## config.mk

```make
export PLATFORM = ihp-sg13g2
export DESIGN_NAME = usb_reg_bridge
export DESIGN_NICKNAME = d
export VERILOG_FILES = /design/src/rtl/usb_reg_pkg.sv /design/src/rtl/usb_strobe_sync.sv /design/src/rtl/usb_reg_bridge.sv
export SDC_FILE = /design/constraint.sdc
export NUM_CORES = 1
export LEC_CHECK = 0
export ABC_CLOCK_PERIOD_IN_PS = 2700
export BUFFER_PORTS_ARGS = -buffer_cell sg13g2_buf_2
export CAP_MARGIN = 20
export CORE_MARGIN = 20
export CORE_UTILIZATION = 45
export DETAILED_ROUTE_END_ITERATION = 10
export GPL_TIMING_DRIVEN = 0
export PLACE_DENSITY = 0.73
export SYNTH_ARGS = -nofsm -noshare
export SYNTH_HDL_FRONTEND = slang
export SYNTH_HIERARCHICAL = 1
export SYNTH_SLANG_ARGS = --single-unit
```

## constraint.sdc

```tcl
create_clock -name clk_usb -period 2.7 [get_ports clk_usb]
set_input_delay 0.405 -clock clk_usb [delete_from_list [all_inputs] [get_ports clk_usb]]
set_output_delay 0.405 -clock clk_usb [all_outputs]
set_load 0.01 [all_outputs]
```

## src/rtl/usb_reg_pkg.sv

```systemverilog
// Shared types and widths for the USB parallel-bus to register-bus bridge.
package usb_reg_pkg;

  localparam int unsigned ADDR_W    = 6;
  localparam int unsigned BYTECNT_W = 16;
  localparam int unsigned DATA_W    = 8;
  localparam int unsigned LAT_W     = 2;

  typedef enum logic [2:0] {
    IDLE,
    ADDR,
    READY,
    WR,
    RD,
    RDHOLD
  } state_t;

endpackage

```

## src/rtl/usb_strobe_sync.sv

```systemverilog
// N-stage synchroniser for one active-low bus strobe, with rise/fall pulses.
// The chain resets to the idle-high level so reset release never fakes an edge.
module usb_strobe_sync #(
  parameter int unsigned STAGES = 2
) (
  input  logic clk,
  input  logic rst,
  input  logic strobe_n,
  output logic level,
  output logic rise_c,
  output logic fall_c
);

  logic [STAGES-1:0] chain_q;
  logic              prev_q;

  always_ff @(posedge clk or posedge rst) begin
    if (rst) begin
      chain_q <= '1;
      prev_q  <= 1'b1;
    end else begin
      chain_q <= {chain_q[STAGES-2:0], strobe_n};
      prev_q  <= chain_q[STAGES-1];
    end
  end

  assign level  = chain_q[STAGES-1];
  assign rise_c = level & ~prev_q;
  assign fall_c = ~level & prev_q;

endmodule

```

## src/rtl/usb_reg_bridge.sv

```systemverilog
// Bridges the asynchronous 8-bit USB controller bus onto the single-cycle register bus.
// Optional protocol error counter enabled by defining USB_REG_ERRCNT_EN.
module usb_reg_bridge
  import usb_reg_pkg::*;
#(
  parameter int unsigned SYNC_STAGES = 2,
  parameter int unsigned READ_LAT    = 1,
  parameter int unsigned ADDR_W      = usb_reg_pkg::ADDR_W
) (
  input  logic                 clk_usb,
  input  logic                 reset_i,
  input  logic [DATA_W-1:0]    usb_data_i,
  output logic [DATA_W-1:0]    usb_data_o,
  output logic                 usb_data_oe,
  input  logic [7:0]           usb_addr_i,
  input  logic                 usb_rdn_i,
  input  logic                 usb_wrn_i,
  input  logic                 usb_cen_i,
  input  logic                 usb_alen_i,
  output logic [ADDR_W-1:0]    reg_address_o,
  output logic [BYTECNT_W-1:0] reg_bytecnt_o,
  output logic [DATA_W-1:0]    reg_datao_o,
  input  logic [DATA_W-1:0]    reg_datai_i,
  output logic [BYTECNT_W-1:0] reg_size_o,
  input  logic [BYTECNT_W-1:0] reg_hyplen_i,
  output logic [ADDR_W-1:0]    reg_hypaddress_o,
  output logic                 reg_read_o,
  output logic                 reg_write_o,
  output logic                 reg_addrvalid_o,
  output logic [7:0]           err_count_o
);

  state_t                state_q, state_d;
  logic [ADDR_W-1:0]     addr_q;
  logic [DATA_W-1:0]     data_q;
  logic [BYTECNT_W-1:0]  bytecnt_q;
  logic [LAT_W-1:0]      lat_q;

  logic rd_lvl, rd_rise_c, rd_fall_c;
  logic wr_lvl, wr_rise_c, wr_fall_c;
  logic cen_lvl, cen_rise_c, cen_fall_c;
  logic alen_lvl, alen_rise_c, alen_fall_c;

  logic latch_c, write_c, read_c, capture_c, rd_done_c, drop_c, both_c;

  usb_strobe_sync #(.STAGES(SYNC_STAGES)) u_rd_sync (
    .clk(clk_usb), .rst(reset_i), .strobe_n(usb_rdn_i),
    .level(rd_lvl), .rise_c(rd_rise_c), .fall_c(rd_fall_c)
  );
  usb_strobe_sync #(.STAGES(SYNC_STAGES)) u_wr_sync (
    .clk(clk_usb), .rst(reset_i), .strobe_n(usb_wrn_i),
    .level(wr_lvl), .rise_c(wr_rise_c), .fall_c(wr_fall_c)
  );
  usb_strobe_sync #(.STAGES(SYNC_STAGES)) u_cen_sync (
    .clk(clk_usb), .rst(reset_i), .strobe_n(usb_cen_i),
    .level(cen_lvl), .rise_c(cen_rise_c), .fall_c(cen_fall_c)
  );
  usb_strobe_sync #(.STAGES(SYNC_STAGES)) u_alen_sync (
    .clk(clk_usb), .rst(reset_i), .strobe_n(usb_alen_i),
    .level(alen_lvl), .rise_c(alen_rise_c), .fall_c(alen_fall_c)
  );

  logic unused_sync;
  assign unused_sync = ^{rd_rise_c, cen_fall_c, alen_lvl, alen_rise_c};

  if (ADDR_W < 8) begin : g_addr_hi
    logic unused_addr_hi;
    assign unused_addr_hi = ^usb_addr_i[7:ADDR_W];
  end

  // Read and write both low while a strobe edge arrives is a collision, not a transfer
  assign both_c = (rd_fall_c || wr_fall_c) && !rd_lvl && !wr_lvl;
  assign drop_c = cen_rise_c && (state_q != IDLE);

  always_ff @(posedge clk_usb or posedge reset_i) begin
    if (reset_i) state_q <= IDLE;
    else         state_q <= state_d;
  end

  always_comb begin
    state_d   = state_q;
    latch_c   = 1'b0;
    write_c   = 1'b0;
    read_c    = 1'b0;
    capture_c = 1'b0;
    rd_done_c = 1'b0;
    if (drop_c) begin
      state_d = IDLE;
    end else begin
      unique case (state_q)
        IDLE: if (alen_fall_c && !cen_lvl) state_d = ADDR;
        ADDR: begin
          latch_c = 1'b1;
          state_d = READY;
        end
        READY: begin
          if (alen_fall_c)    state_d = ADDR;
          else if (both_c)    state_d = READY;
          else if (wr_fall_c) state_d = WR;
          else if (rd_fall_c) begin
            read_c  = 1'b1;
            state_d = RD;
          end
        end
        WR: if (wr_rise_c) begin
          write_c = 1'b1;
          state_d = READY;
        end
        RD: if (lat_q == LAT_W'(READ_LAT)) begin
          capture_c = 1'b1;
          state_d   = RDHOLD;
        end
        // Level rather than edge so an early RDn release during RD is not missed
        RDHOLD: if (rd_lvl) begin
          rd_done_c = 1'b1;
          state_d   = READY;
        end
        default: state_d = IDLE;
      endcase
    end
  end

  // Datapath registers steered by the FSM decode
  always_ff @(posedge clk_usb or posedge reset_i) begin
    if (reset_i) begin
      addr_q           <= '0;
      data_q           <= '0;
      reg_hypaddress_o <= '0;
      reg_address_o    <= '0;
      reg_size_o       <= '0;
      bytecnt_q        <= '0;
      reg_datao_o      <= '0;
      reg_write_o      <= 1'b0;
      reg_read_o       <= 1'b0;
      reg_addrvalid_o  <= 1'b0;
      usb_data_o       <= '0;
      usb_data_oe      <= 1'b0;
      lat_q            <= '0;
    end else begin
      addr_q           <= usb_addr_i[ADDR_W-1:0];
      data_q           <= usb_data_i;
      reg_hypaddress_o <= addr_q;
      reg_write_o      <= write_c;
      reg_read_o       <= read_c;

      if (latch_c) begin
        reg_address_o   <= addr_q;
        reg_size_o      <= reg_hyplen_i;
        bytecnt_q       <= '0;
        reg_addrvalid_o <= 1'b1;
      end else if (reg_write_o || rd_done_c) begin
        bytecnt_q <= bytecnt_q + BYTECNT_W'(1);
      end
      if (drop_c) reg_addrvalid_o <= 1'b0;

      if (write_c)   reg_datao_o <= data_q;
      if (capture_c) usb_data_o  <= reg_datai_i;

      if (read_c)                   usb_data_oe <= 1'b1;
      else if (rd_done_c || drop_c) usb_data_oe <= 1'b0;

      if (read_c)              lat_q <= '0;
      else if (state_q == RD)  lat_q <= lat_q + LAT_W'(1);
    end
  end

  assign reg_bytecnt_o = bytecnt_q;

`ifdef USB_REG_ERRCNT_EN
  logic       err_c;
  logic [7:0] err_q;

  assign err_c = (state_q == IDLE && (rd_fall_c || wr_fall_c)) ||
                 (state_q == READY && !drop_c && !alen_fall_c && both_c);

  // Saturating protocol error counter, cleared only by reset
  always_ff @(posedge clk_usb or posedge reset_i) begin
    if (reset_i)                    err_q <= '0;
    else if (err_c && err_q != '1)  err_q <= err_q + 8'(1);
  end

  assign err_count_o = err_q;
`else
  assign err_count_o = '0;
`endif

endmodule
```

After elaboration in Yosys (flattened, before gate mapping) --
Cells that the tools add are included.
Cells by class: $add $sub $neg 2, equal/unequal tests 11, muxes and demuxes 35, bitwise logic cells 10, reduce and logical (&&, ||, !) cells 17
Operators with widths (number):
- $mux 16 | 2
- $mux 3 | 9
- $mux 1 | 21
- $pmux 3 s6 | 1
- $add 16x1->16 const B | 1
- $reduce_bool 2->1 | 4
- $eq 3x2->1 const B | 2
- $eq 3x3->1 const B | 2
- $ne 3x2->1 const B | 2
- $ne 3x3->1 const B | 2
- $ne 6x6->1 const B | 1
- $and 1x1->1 | 5
- $not 1->1 | 5
- $reduce_and 5->1 | 1
- $logic_and 1x1->1 | 4
- $mux 2 | 2
- $eq 3x1->1 const B | 1
- $logic_not 1->1 | 3
- $logic_not 3->1 | 1
- $logic_or 1x1->1 | 3
- $reduce_bool 3->1 | 1
- $add 2x1->2 const B | 1
- $eq 2x1->1 const B | 1
Word-level totals: bits in registers 95, output and inout bits 72

Longest topological paths before layout --
Gate-level depths: netlist (run 1).
word-level depth 10, mapped depth 7

By module --
Netlist (run 1), hierarchy kept.
Modules (own cells, without submodules):
- usb_reg_bridge | times used 1, cells each 284, area an instance 6413.9 um^2, seq. area each 4066.1 um^2
- usb_strobe_sync | times used 4, cells each 8, area an instance 188.7 um^2, seq. area each 147.0 um^2

Worst setup path before layout (run 1) --
OpenSTA, ideal clock, no wires.
kind register -> register, start reg bytecnt_q[4] (netlist: reg_bytecnt_o[4]), end reg bytecnt_q[15] (netlist: reg_bytecnt_o[15]), library setup time 0.122 ns, data arrival time 0.910 ns, path slack 1.668 ns, stages on the path, launching flop included 6, buffers on the path 1, clock period less this slack 1.032 ns, path through dfrbpq_1 -> and3_1 -> buf_1 -> nand4_1 -> nor4_1 -> mux2_1
Between the ends: word-level cells in the longest chain between the ends 3
RTL lines:
- from (decl) | line usb_reg_bridge.sv:36 | logic [BYTECNT_W-1:0] bytecnt_q;
- from (signal assigned) | line usb_reg_bridge.sv:152 | bytecnt_q <= bytecnt_q + BYTECNT_W'(1);
- $add 16x1->16 | line usb_reg_bridge.sv:152
- $mux 16 | line usb_reg_bridge.sv:151 | end else if (reg_write_o || rd_done_c) begin
- $mux 16 | line usb_reg_bridge.sv:146 | if (latch_c) begin
No other way between the ends. The select of a mux whose other input is x is not followed. A chain may end at the register's enable or synchronous reset.

Worst setup path after layout (run 1) --
start reg state_q[0], end reg bytecnt_q[2] (netlist: reg_bytecnt_o[2])
Between the ends: word-level cells in the longest chain between the ends 5, elaborated cells between the ends (all ways) 11
RTL lines:
- from (decl) | line usb_reg_bridge.sv:33 | state_t state_q, state_d;
- from (signal assigned) | line usb_reg_bridge.sv:77 | else state_q <= state_d;
- $eq 3x3->1 or $reduce_bool 3->1 (tied branches) | line usb_reg_bridge.sv:90, usb_reg_bridge.sv:73
- $mux 1 or $logic_and 1x1->1 (tied branches) | line usb_reg_bridge.sv:90, usb_reg_bridge.sv:73
- $mux 1 | line usb_reg_bridge.sv:87 | if (drop_c) begin
- $logic_or 1x1->1 | line usb_reg_bridge.sv:151
- $reduce_bool 2->1 (no line)
Several ways; a longest one is shown, not always the timed one.

==> impl_results.md, run 1 <==
- Post-CTS Hold Buffers: 0
- Global router's overall resource usage: 0.0660
- Clock Tree Buf Depth: 2
- Critical Path Sink Type: register
- Unrepaired setup endpoints after global routing: no
- TritonCTS sink count: between 90 and 100
- Launch point of the worst reg-to-reg path: state_q[0]$_DFFE_PP0P_
- Post-CTS setup buffer count: 0
- CTS H-Tree Depth: 4
- Metal3 Wirelength: just over 5 mm
- Leftover overflow at the end of global routing: 0
- Worst-skew pair later-pin latency: 340 ps
- Hold violation total from the final report: 0
- Filler cells: slightly below 800
- Run status: complete, but fails checks
- Worst hold stages: 1
- Count of standard-cell rows: 32
- Transition time of the tightest slew-check pin: ~240 ps
- Area after DPL: about 0.0083 mm²
- Core Area: around 0.015 mm²
- Share of final-layout standard cells stronger than drive strength 1: 0.314
- HPWL after detailed placement: 10.5 mm
- Post-Syn Area: between 0.007 and 0.008 mm²
- Most common library cell in the layout ignoring fill and taps: sg13g2_buf_2
- Post-placement setup slack: between 900 and 1000 ps
- Hold/Removal Path Class: input pin to register
- Start point of the worst min-delay path: usb_data_i[3]
- Tap cell instance count: 0
- Commonest cells after routing, fill and taps aside: 111 x sg13g2_buf_2, 95 x sg13g2_dfrbpq_1, 52 x sg13g2_mux2_1
- Hold path endpoint: data_q[3]$_DFF_PP0_
- Data required time of the worst path: around 3000 ps
- Achievable frequency: 648 MHz
- Height of the die: roughly 170 µm
- Cell depth of the worst flop-to-flop path: 9
- DRT antenna net count: 0
- Nets: about 500
- Largest net degree at the start of global routing: 17
- Clock tree from TritonCTS: built
- Number of standard cells in the layout, taps in and fillers out: around 470
- Number of global-route vias before repair: 2797
- Fin crit share: 0.571
- Fin area: 0.00872 mm²
- Capturing point of the worst reg2reg path: reg_bytecnt_o[2]$_DFFE_PP0P_
- Failing checks: fanout limit
- Post-Route WL: 13.1 mm
- Cell leakage power: ~460 nW
- Worst clock skew on the final layout: between 2 and 3 ps
- Metal4 routed WL: around 220 µm
- Area enclosed by the die boundary: between 0.02 and 0.03 mm²
- Vias per Instance: 5.60
- Worst vdd rail ir drop: between 5000 and 6000 µV
- Clock slew at reported path FFs: approximately 40 ps
- Routed Metal2 length: ~7.7 mm
- Nature of the critical path startpoint: register
- Crit path max fanout: 8
- Routed wire length per instance: 28.0 µm
- Worst setup path class: register to register
- Initial standard-cell utilization of the core: 0.470
- Worst slew margin relative to its limit: 0.904
- Number of buffers added on ports: 107
- Areal power density over the cells: 470 mW/mm²
- Number of DRC markers in iteration 0: around 100
- Max-cap violations: 0
- Diode count: 0
- Wire length of the first global-routing pass: about 20 mm
- Final weighted congestion in routability-driven placement: about 0.53
- Root buffer selected by CTS: sg13g2_buf_4
- Mean instance size in the synthesized netlist: around 23 µm²
- Number of warnings reported in the yosys synthesis log: 7
- Total DRC errors in the routed layout: 0
- Layout Area Growth over Synthesis: 22.4%
- Reg2reg setup slack: between 1000 and 1500 ps
- CTS buffer count: 17
- DP Cell Count: 450
- Floorplan die width: about 170 µm
- Total of cells resized after clock tree synthesis: 0
- Post-Synthesis Cells: around 310
- Boundary Pins: 118
- Max-fanout violation count: 1
- Initial antenna violation count: 0
- Detailed Routing Iterations Pass 1: 4
- Arr. time, crit path: between 1500 and 2000 ps
- Vias post-DR: 2619
- Time the worst path needs with I/O delays and setup: between 1500 and 2000 ps
- Sum of internal, switching and leakage power: between 0.004 and 0.005 W
- Summed negative setup slack over all endpoints: 0 ps
- Setup violators final: 0
- Final worst-path setup slack: about 1200 ps
- Final-report max-slew violation count: 0
-- layer usage --
layer   vias to the layer above  GRT usage  part of all wire
Metal1                     1434          -                 -
Metal2                     1142      0.179              0.59
Metal3                       43     0.0943              0.39
Metal4                        0   0.000974             0.017
Metal5                        -          0                 0
-- critical path, cell delays in order (launching register included) --
cell             delay (ps)
sg13g2_dfrbpq_1         190
sg13g2_buf_8             80
sg13g2_buf_1            150
sg13g2_nor2b_2          220
sg13g2_nand2_2          100
sg13g2_buf_1            170
sg13g2_buf_2            130
sg13g2_buf_1            160
sg13g2_and2_1           120
sg13g2_mux2_1           110
-- power by group --
group	switching [W]	internal [W]
logic	0.000390	0.000459
clock network	0.000328	0.000448
registers	0.000121	0.00235
total	0.000839	0.00326
-- registers in the layout, summed over array words and instances, names as in the netlist, 2 cells and up --
signal               flops
state_q                  3
reg_hypaddress_o         6
u_cen_sync/chain_q       2
lat_q                    2
data_q                   8
u_alen_sync/chain_q      2
usb_data_o               8
u_wr_sync/chain_q        2
addr_q                   6
u_rd_sync/chain_q        2
reg_size_o              16
reg_address_o            6
reg_datao_o              8
reg_bytecnt_o           16
-- area by class of cell --
class	count	area (µm²)	share of cell area
Multi-Input combinational cell	176	2120	0.243
Buffer	21	238	0.0273
Inverter	19	103	0.0119
Tie cell	8	58.1	0.00666
Sequential cell	95	4650	0.534
Clock buffer	17	392	0.0450
Clock inverter	1	5.44	0.000624
Timing Repair Buffer	131	1140	0.131
-- per-stage QoR --
stage | hold slack, ps | utilization
floorplan | 184 | -
global placement | 184 | 0.538
detailed placement | 187 | 0.549
CTS | 136 | 0.575
global route | 115 | 0.575
finish | 153 | 0.575
-- worst max-delay path by stage --
| stage | endpoint | startpoint | slack [ps] |
|---|---|---|---|
| finish | reg_bytecnt_o[2]$_DFFE_PP0P_ | state_q[0]$_DFFE_PP0P_ | 1160 |
| CTS | reg_bytecnt_o[2]$_DFFE_PP0P_ | state_q[0]$_DFFE_PP0P_ | 1120 |
| detailed placement | data_q[5]$_DFF_PP0_ | reset_i | 910 |
| global route | reg_bytecnt_o[2]$_DFFE_PP0P_ | state_q[0]$_DFFE_PP0P_ | 1010 |
| global placement | reg_size_o[8]$_DFFE_PP0P_ | reset_i | 50 |
| floorplan | addr_q[0]$_DFF_PP0_ | reset_i | 650 |
No activity file was read; power rests on OpenSTA's default activity.
==> run 2: changes to the inputs <==
Settings changed: ABC_CLOCK_PERIOD_IN_PS 2700 to 1500.
Clock period 2.7 ns to 1.5 ns, I/O delays scaled along.
==> run 2 against run 1 <==
  * The run still ends with fanout limit unresolved
  * Combinational power increased by 85%
  * Worst setup slack got worse by 1100 ps
  * Count of clock-buffer cells in the layout unchanged
  * Maximum frequency increased by 11%
  * Sequential power increased by 80%
  * Non-clock buffer count increased by 21
  * Die area unchanged
  * Register-to-register slack got worse by 1100 ps
==> impl_results.md, run 2 (synthesis gave the netlist of run 1 again) <==
- Filler cells: 775 (was 794)
- Metal4 routed WL: 29 µm (was 221 µm)
- Worst clock skew on the final layout: 4.09 ps (was 2.97 ps)
- Total DRC errors in the routed layout: 0 (unchanged)
- Share of final-layout standard cells stronger than drive strength 1: 0.317 (was 0.314)
- Post-Route WL: 13.1 mm (about the same)
- Worst setup path class: register to register (unchanged)
- Top cell by count, worst path: sg13g2_buf_2 (was sg13g2_buf_1)
- Vias per Instance: 5.38 (was 5.60)
- Wire length of the first global-routing pass: 20.2 mm (about the same)
- Max-cap violations: 0 (unchanged)
- Routed Metal2 length: 7.82 mm (was 7.70 mm)
- Final-report max-slew violation count: 0 (unchanged)
- Max-fanout violation count: 1 (unchanged)
- Worst slew margin relative to its limit: 0.902 (was 0.904)
- Area enclosed by the die boundary: 0.0275 mm² (unchanged)
- Final worst-path setup slack: 107 ps (was 1160 ps)
- Start point of the worst min-delay path: reg_hyplen_i[5] (was usb_data_i[3])
- Worst vdd rail ir drop: 9370 µV (was 5510 µV)
- Cell at the slowest stage of the critical path: sg13g2_dfrbpq_1 (was sg13g2_nor2b_2)
- Nature of the critical path startpoint: register (unchanged)
- Final weighted congestion in routability-driven placement: 0.534 (was 0.531)
- TritonCTS sink count: 95 (unchanged)
- Boundary Pins: 118 (unchanged)
- Reg2reg setup slack: 110 ps (was 1160 ps)
- Time the worst path needs with I/O delays and setup: 1390 ps (was 1540 ps)
- Most common library cell in the layout ignoring fill and taps: sg13g2_buf_2 (unchanged)
- Post-placement setup slack: -67.7 ps (was 914 ps)
- Share of the core filled with cells in the final layout: 0.597 (was 0.575)
- Clock Tree Buf Depth: 2 (unchanged)
- Startpoint of the most critical setup path: state_q[0]$_DFFE_PP0P_ (unchanged)
- Height of the die: 166 µm (unchanged)
- Nets: 536 (was 515)
- Number of DRC markers in iteration 0: 52 (was 103)
- CTS buffer count: 17 (unchanged)
- Floorplan die width: 166 µm (unchanged)
- HPWL after detailed placement: 10.3 mm (was 10.5 mm)
- Unrepaired setup endpoints after global routing: no (unchanged)
- DRT antenna net count: 0 (unchanged)
- Largest net degree at the start of global routing: 17 (unchanged)
- Worst-skew pair later-pin latency: 330 ps (was 340 ps)
- Hold violation total from the final report: 0 (unchanged)
- Data required time of the worst path: 1710 ps (was 2920 ps)
- Routed wire length per instance: 26.7 µm (was 28.0 µm)
- Vias post-DR: 2630 (was 2619)
- CTS H-Tree Depth: 4 (unchanged)
- Crit path max fanout: 8 (unchanged)
- Number of buffers added on ports: 107 (unchanged)
- Leftover overflow at the end of global routing: 0 (unchanged)
- Launch point of the worst reg-to-reg path: state_q[0]$_DFFE_PP0P_ (unchanged)
- Sum of internal, switching and leakage power: 0.00742 W (was 0.00410 W)
- Root buffer selected by CTS: sg13g2_buf_4 (unchanged)
- DP Cell Count: 451 (was 450)
- Layout Area Growth over Synthesis: 27.0% (was 22.4%)
- Transition time of the tightest slew-check pin: 245 ps (was 240 ps)
- Clock slew at reported path FFs: 40 ps (about the same)
- Failing checks: fanout limit (unchanged)
- Count of standard-cell rows: 32 (unchanged)
- Areal power density over the cells: 820 mW/mm² (was 470 mW/mm²)
- Core Area: 0.0152 mm² (unchanged)
- Detailed Routing Iterations Pass 1: 4 (unchanged)
- Achievable frequency: 718 MHz (was 648 MHz)
- Critical Path Sink Type: register (unchanged)
- Number of global-route vias before repair: 2834 (was 2797)
- Initial antenna violation count: 0 (unchanged)
- Diode count: 0 (unchanged)
- Worst path cell trace: buf_8 -> buf_2 -> nor2b_2 -> buf_2 -> a21oi_2 -> buf_8 -> buf_2 -> nor3_1 -> mux2_1 (was buf_8 -> buf_1 -> nor2b_2 -> nand2_2 -> buf_1 -> buf_2 -> buf_1 -> and2_1 -> mux2_1)
- Biggest cell delay along the critical path: 190 ps (was 220 ps)
- Summed negative setup slack over all endpoints: 0 ps (unchanged)
- Fin crit share: 0.929 (was 0.571)
- Arr. time, crit path: 1610 ps (was 1760 ps)
- Metal3 Wirelength: 5.21 mm (was 5.17 mm)
- Run status: complete, but fails checks (unchanged)
- Setup violators final: 0 (unchanged)
- Clock tree from TritonCTS: built (unchanged)
- Tap cell instance count: 0 (unchanged)
- Cell leakage power: 445 nW (was 459 nW)
- Commonest cells after routing, fill and taps aside: 118 x sg13g2_buf_2, 95 x sg13g2_dfrbpq_1, 52 x sg13g2_mux2_1 (was 111 x sg13g2_buf_2, 95 x sg13g2_dfrbpq_1, 52 x sg13g2_mux2_1)
- Initial standard-cell utilization of the core: 0.470 (unchanged)
- Global router's overall resource usage: 0.0648 (was 0.0660)
- Hold/Removal Path Class: input pin to register (unchanged)
- Number of standard cells in the layout, taps in and fillers out: 489 (was 468)
[run 2: cell count changes in the layout (fill, tap and decap cells not counted), sizes merged]
| cell | delta |
|---|---|
| buf | +3 |
| dlygate4sd3 | +18 |
[run 2: timing repair]
item | CTS | global route
hold buffers | 18 | 0
gates cloned | 0 | 0
hold endpoints to repair | 18 | 0
endpoints found under the setup margin | 15 | 17
resized for setup | 2 | 4
setup buffers | 2 | 0
[run 2: layout make-up]
type | instances | area, µm² | area share
Buffer | 21 | 238 | 0.0263
Clock inverter | 1 | 5.44 | 0.000602
Clock buffer | 17 | 392 | 0.0433
Sequential cell | 95 | 4650 | 0.514
Tie cell | 8 | 58.1 | 0.00642
Timing Repair Buffer | 152 | 1470 | 0.163
Inverter | 19 | 105 | 0.0116
Multi-Input combinational cell | 176 | 2120 | 0.235
[run 2: critical path, delay by kind of cell (launching register included)]
family,cells,cell delay [ps]
DFF,1,190
and+or+nand+nor,2,300
AOI/OAI and AO/OA,1,90
muxes,1,180
buffers and inverters,5,510
[run 2: worst paths after layout]
check	cells past startpoint	end
setup reg to reg	9	reg_bytecnt_o[10]$_DFFE_PP0P_
setup / recovery	9	reg_bytecnt_o[10]$_DFFE_PP0P_
max in group asynchronous	6	data_q[3]$_DFF_PP0_
min in group asynchronous	2	u_rd_sync/chain_q[0]$_DFF_PP1_
hold / removal	2	reg_size_o[5]$_DFFE_PP0P_
hold reg to reg	0	u_rd_sync/chain_q[1]$_DFF_PP1_
[run 2: metal layers]
layer / vias to the layer above / share of wire / global-route usage
Metal3: 7 / 0.40 / 0.0961
Metal4: 0 / 0.0022 / 0
Metal5: - / 0 / 0
Metal2: 1155 / 0.60 / 0.172
Metal1: 1468 / - / -
[run 2: power by group]
part	total, W	internal [W]	switching (W)
registers	0.00445	0.00424	0.000216
logic	0.00157	0.000868	0.000698
clock network	0.00140	0.000805	0.000593
total	0.00742	0.00591	0.00151
[run 2: metrics by stage]
step / cell area [µm²] / hold slack [ps]
2_1_floorplan: 7180 / 184
3_3_place_gp: 8150 / 184
3_5_place_dp: 8330 / 184
4_1_cts: 9040 / 67.9
5_1_grt: 9050 / 56.6
6_report: 9050 / 84.0
==> run 3: changes to the inputs <==
Settings changed: ABC_AREA set to 1.
==> run 3 against run 2 <==
  * The flow still finishes with violations (fanout limit)
  * Worst hold slack better by 0.85 ps
  * Synthesized cell count up 1.9%
  * Routed wire length fell by 4.3%
  * Cell count unchanged
  * Sequential share of layout area is 1.5 points higher
  * Global-route usage decreased by 0.053 points
  * Area after synthesis decreased by 3.1%
  * First-iteration DRC count is 130% higher
  * Flip-flop and latch count unchanged
  * Clock skew shrank 0.57 ps
  * Critical path type unchanged
  * Critical endpoint is now reg_bytecnt_o[3]$_DFFE_PP0P_
  * Largest cell class unchanged
==> impl_results.md, run 3 <==
- Nature of the critical path startpoint: register (unchanged)
- Routed wire length per instance: 25.6 µm (was 26.7 µm)
- Fin crit share: 0.910 (was 0.929)
- Clock Tree Buf Depth: 2 (unchanged)
- Clock tree from TritonCTS: built (unchanged)
- Area enclosed by the die boundary: 0.0269 mm² (was 0.0275 mm²)
- Detailed Routing Iterations Pass 1: 4 (unchanged)
- Time the worst path needs with I/O delays and setup: 1370 ps (was 1390 ps)
- Final weighted congestion in routability-driven placement: 0.505 (was 0.534)
- Initial standard-cell utilization of the core: 0.463 (was 0.470)
- Share of final-layout standard cells stronger than drive strength 1: 0.337 (was 0.317)
- Core Area: 0.0149 mm² (was 0.0152 mm²)
- Largest net degree at the start of global routing: 17 (unchanged)
- HPWL after detailed placement: 9.91 mm (was 10.3 mm)
- Critical Path Sink Type: register (unchanged)
- Vias post-DR: 2608 (was 2630)
- CTS buffer count: 17 (unchanged)
- Worst vdd rail ir drop: 13200 µV (was 9370 µV)
- Clock slew at reported path FFs: 40 ps (about the same)
- Crit path max fanout: 8 (unchanged)
- Cell leakage power: 446 nW (was 445 nW)
- Worst setup path class: register to register (unchanged)
- Total DRC errors in the routed layout: 0 (unchanged)
- Tap cell instance count: 0 (unchanged)
- Nets: 536 (unchanged)
- Post-Route WL: 12.5 mm (was 13.1 mm)
- Unrepaired setup endpoints after global routing: no (unchanged)
- CTS H-Tree Depth: 4 (unchanged)
- Post-Synthesis Cells: 318 (was 312)
- Number of global-route vias before repair: 2776 (was 2834)
- Global router's overall resource usage: 0.0642 (was 0.0648)
- Diode count: 0 (unchanged)
- Final-layout worst hold slack: 84.9 ps (was 84.0 ps)
- Final-report max-slew violation count: 0 (unchanged)
- Setup violators final: 0 (unchanged)
- Boundary Pins: 118 (unchanged)
- Reg2reg setup slack: 130 ps (was 110 ps)
- Post-Syn Area: 0.00691 mm² (was 0.00713 mm²)
- Arr. time, crit path: 1580 ps (was 1610 ps)
- Worst path cell trace: inv_2 -> nor2_2 -> nand2_2 -> inv_4 -> buf_4 -> nor2_1 -> nand2_2 -> buf_8 -> buf_2 -> nand3_1 -> nor2b_2 -> nor2_1 -> nor2_2 (was buf_8 -> buf_2 -> nor2b_2 -> buf_2 -> a21oi_2 -> buf_8 -> buf_2 -> nor3_1 -> mux2_1)
- Biggest cell delay along the critical path: 230 ps (was 190 ps)
- Transition time of the tightest slew-check pin: 234 ps (was 245 ps)
- Leftover overflow at the end of global routing: 0 (unchanged)
- Start point of the worst min-delay path: reg_hyplen_i[12] (was reg_hyplen_i[5])
- Floorplan die width: 164 µm (was 166 µm)
- Hold violation total from the final report: 0 (unchanged)
- Worst clock skew on the final layout: 3.52 ps (was 4.09 ps)
- Worst slew margin relative to its limit: 0.907 (was 0.902)
- Root buffer selected by CTS: sg13g2_buf_4 (unchanged)
- Number of DRC markers in iteration 0: 121 (was 52)
- TritonCTS sink count: 95 (unchanged)
- Run status: complete, but fails checks (unchanged)
- Mean instance size in the synthesized netlist: 21.7 µm² (was 22.8 µm²)
- Wire length of the first global-routing pass: 18.9 mm (was 20.2 mm)
- Layout Area Growth over Synthesis: 27.3% (was 27.0%)
- Number of warnings reported in the yosys synthesis log: 7 (unchanged)
- Commonest cells after routing, fill and taps aside: 110 x sg13g2_buf_2, 94 x sg13g2_dfrbpq_1, 38 x sg13g2_mux2_1 (was 118 x sg13g2_buf_2, 95 x sg13g2_dfrbpq_1, 52 x sg13g2_mux2_1)
- Startpoint of the most critical setup path: state_q[0]$_DFFE_PP0P_ (unchanged)
- Worst-skew pair later-pin latency: 330 ps (about the same)
- Max-cap violations: 0 (unchanged)
- Max-fanout violation count: 1 (unchanged)
- Height of the die: 164 µm (was 166 µm)
- Cell at the slowest stage of the critical path: sg13g2_dfrbpq_1 (unchanged)
- Achievable frequency: 732 MHz (was 718 MHz)
- Count of standard-cell rows: 32 (unchanged)
- Vias per Instance: 5.33 (was 5.38)
- Areal power density over the cells: 864 mW/mm² (was 820 mW/mm²)
- Initial antenna violation count: 0 (unchanged)
- Most common library cell in the layout ignoring fill and taps: sg13g2_buf_2 (unchanged)
- DRT antenna net count: 0 (unchanged)
- Number of buffers added on ports: 107 (unchanged)
- Hold/Removal Path Class: input pin to register (unchanged)
- Failing checks: fanout limit (unchanged)
- Share of the core filled with cells in the final layout: 0.589 (was 0.597)
- Data required time of the worst path: 1710 ps (about the same)
- Launch point of the worst reg-to-reg path: state_q[0]$_DFFE_PP0P_ (unchanged)
run 3: power breakdown:
part	total, W	internal, W	switching (W)
registers	0.00456	0.00432	0.000247
logic	0.00164	0.000879	0.000766
clock network	0.00139	0.000805	0.000585
total	0.00760	0.00600	0.00160
run 3: worst paths after layout:
path,end,depth (start not counted)
max reg2reg,reg_bytecnt_o[3]$_DFFE_PP0P_,13
max in group asynchronous,data_q[5]$_DFF_PP0_,7
min reg2reg,u_cen_sync/chain_q[1]$_DFF_PP1_,0
min,reg_size_o[12]$_DFFE_PP0P_,2
max,reg_bytecnt_o[3]$_DFFE_PP0P_,13
min in group asynchronous,u_wr_sync/chain_q[0]$_DFF_PP1_,2
run 3: cell type report:
cell class | count | area [µm²]
buffer | 14 | 122
clock buffer | 17 | 392
clock inverter | 1 | 5.44
fill | 764 | 6130
inverter | 39 | 252
multi-input combinational | 169 | 1880
sequential | 95 | 4660
tie | 8 | 58.1
timing repair buffer | 146 | 1430
run 3: stage by stage:
stage               cell area (µm²)  setup slack (ps)  total power [W]  instances  TNS, ps
floorplan                      6960               344          0.00548        325        0
global placement               7930             -48.1          0.00613        432    -1960
detailed placement             8080              -159          0.00622        452     -765
CTS                            8780              38.6          0.00767        489        0
global route                   8790              6.69          0.00795        489        0
finish                         8790               134          0.00760        489        0
run 3: layer usage:
| metal | routed length [µm] | global-route usage | vias to the layer above | share of wire |
|---|---|---|---|---|
| Metal4 | 133 | 0 | 0 | 0.011 |
| Metal2 | 7580 | 0.175 | 1139 | 0.61 |
| Metal1 | - | - | 1443 | - |
| Metal3 | 4790 | 0.0915 | 26 | 0.38 |
| Metal5 | 0 | 0 | - | 0 |
run 3: timing repair:
| item | 4_1_cts | 5_1_grt |
|---|---|---|
| pin swaps | 1 | 0 |
| hold buffers | 18 | 0 |
| hold endpoints to repair | 18 | 0 |
| setup buffers | 1 | 0 |
| endpoints found under the setup margin | 9 | 4 |
| gates resized for setup | 2 | 3 |
run 3: worst max-delay path, delay by kind of cell, from the launching register on:
kind / cells / cell delay, ps
buffers and inverters: 5 / 390
flip-flops: 1 / 230
AND/OR/NAND/NOR: 8 / 640
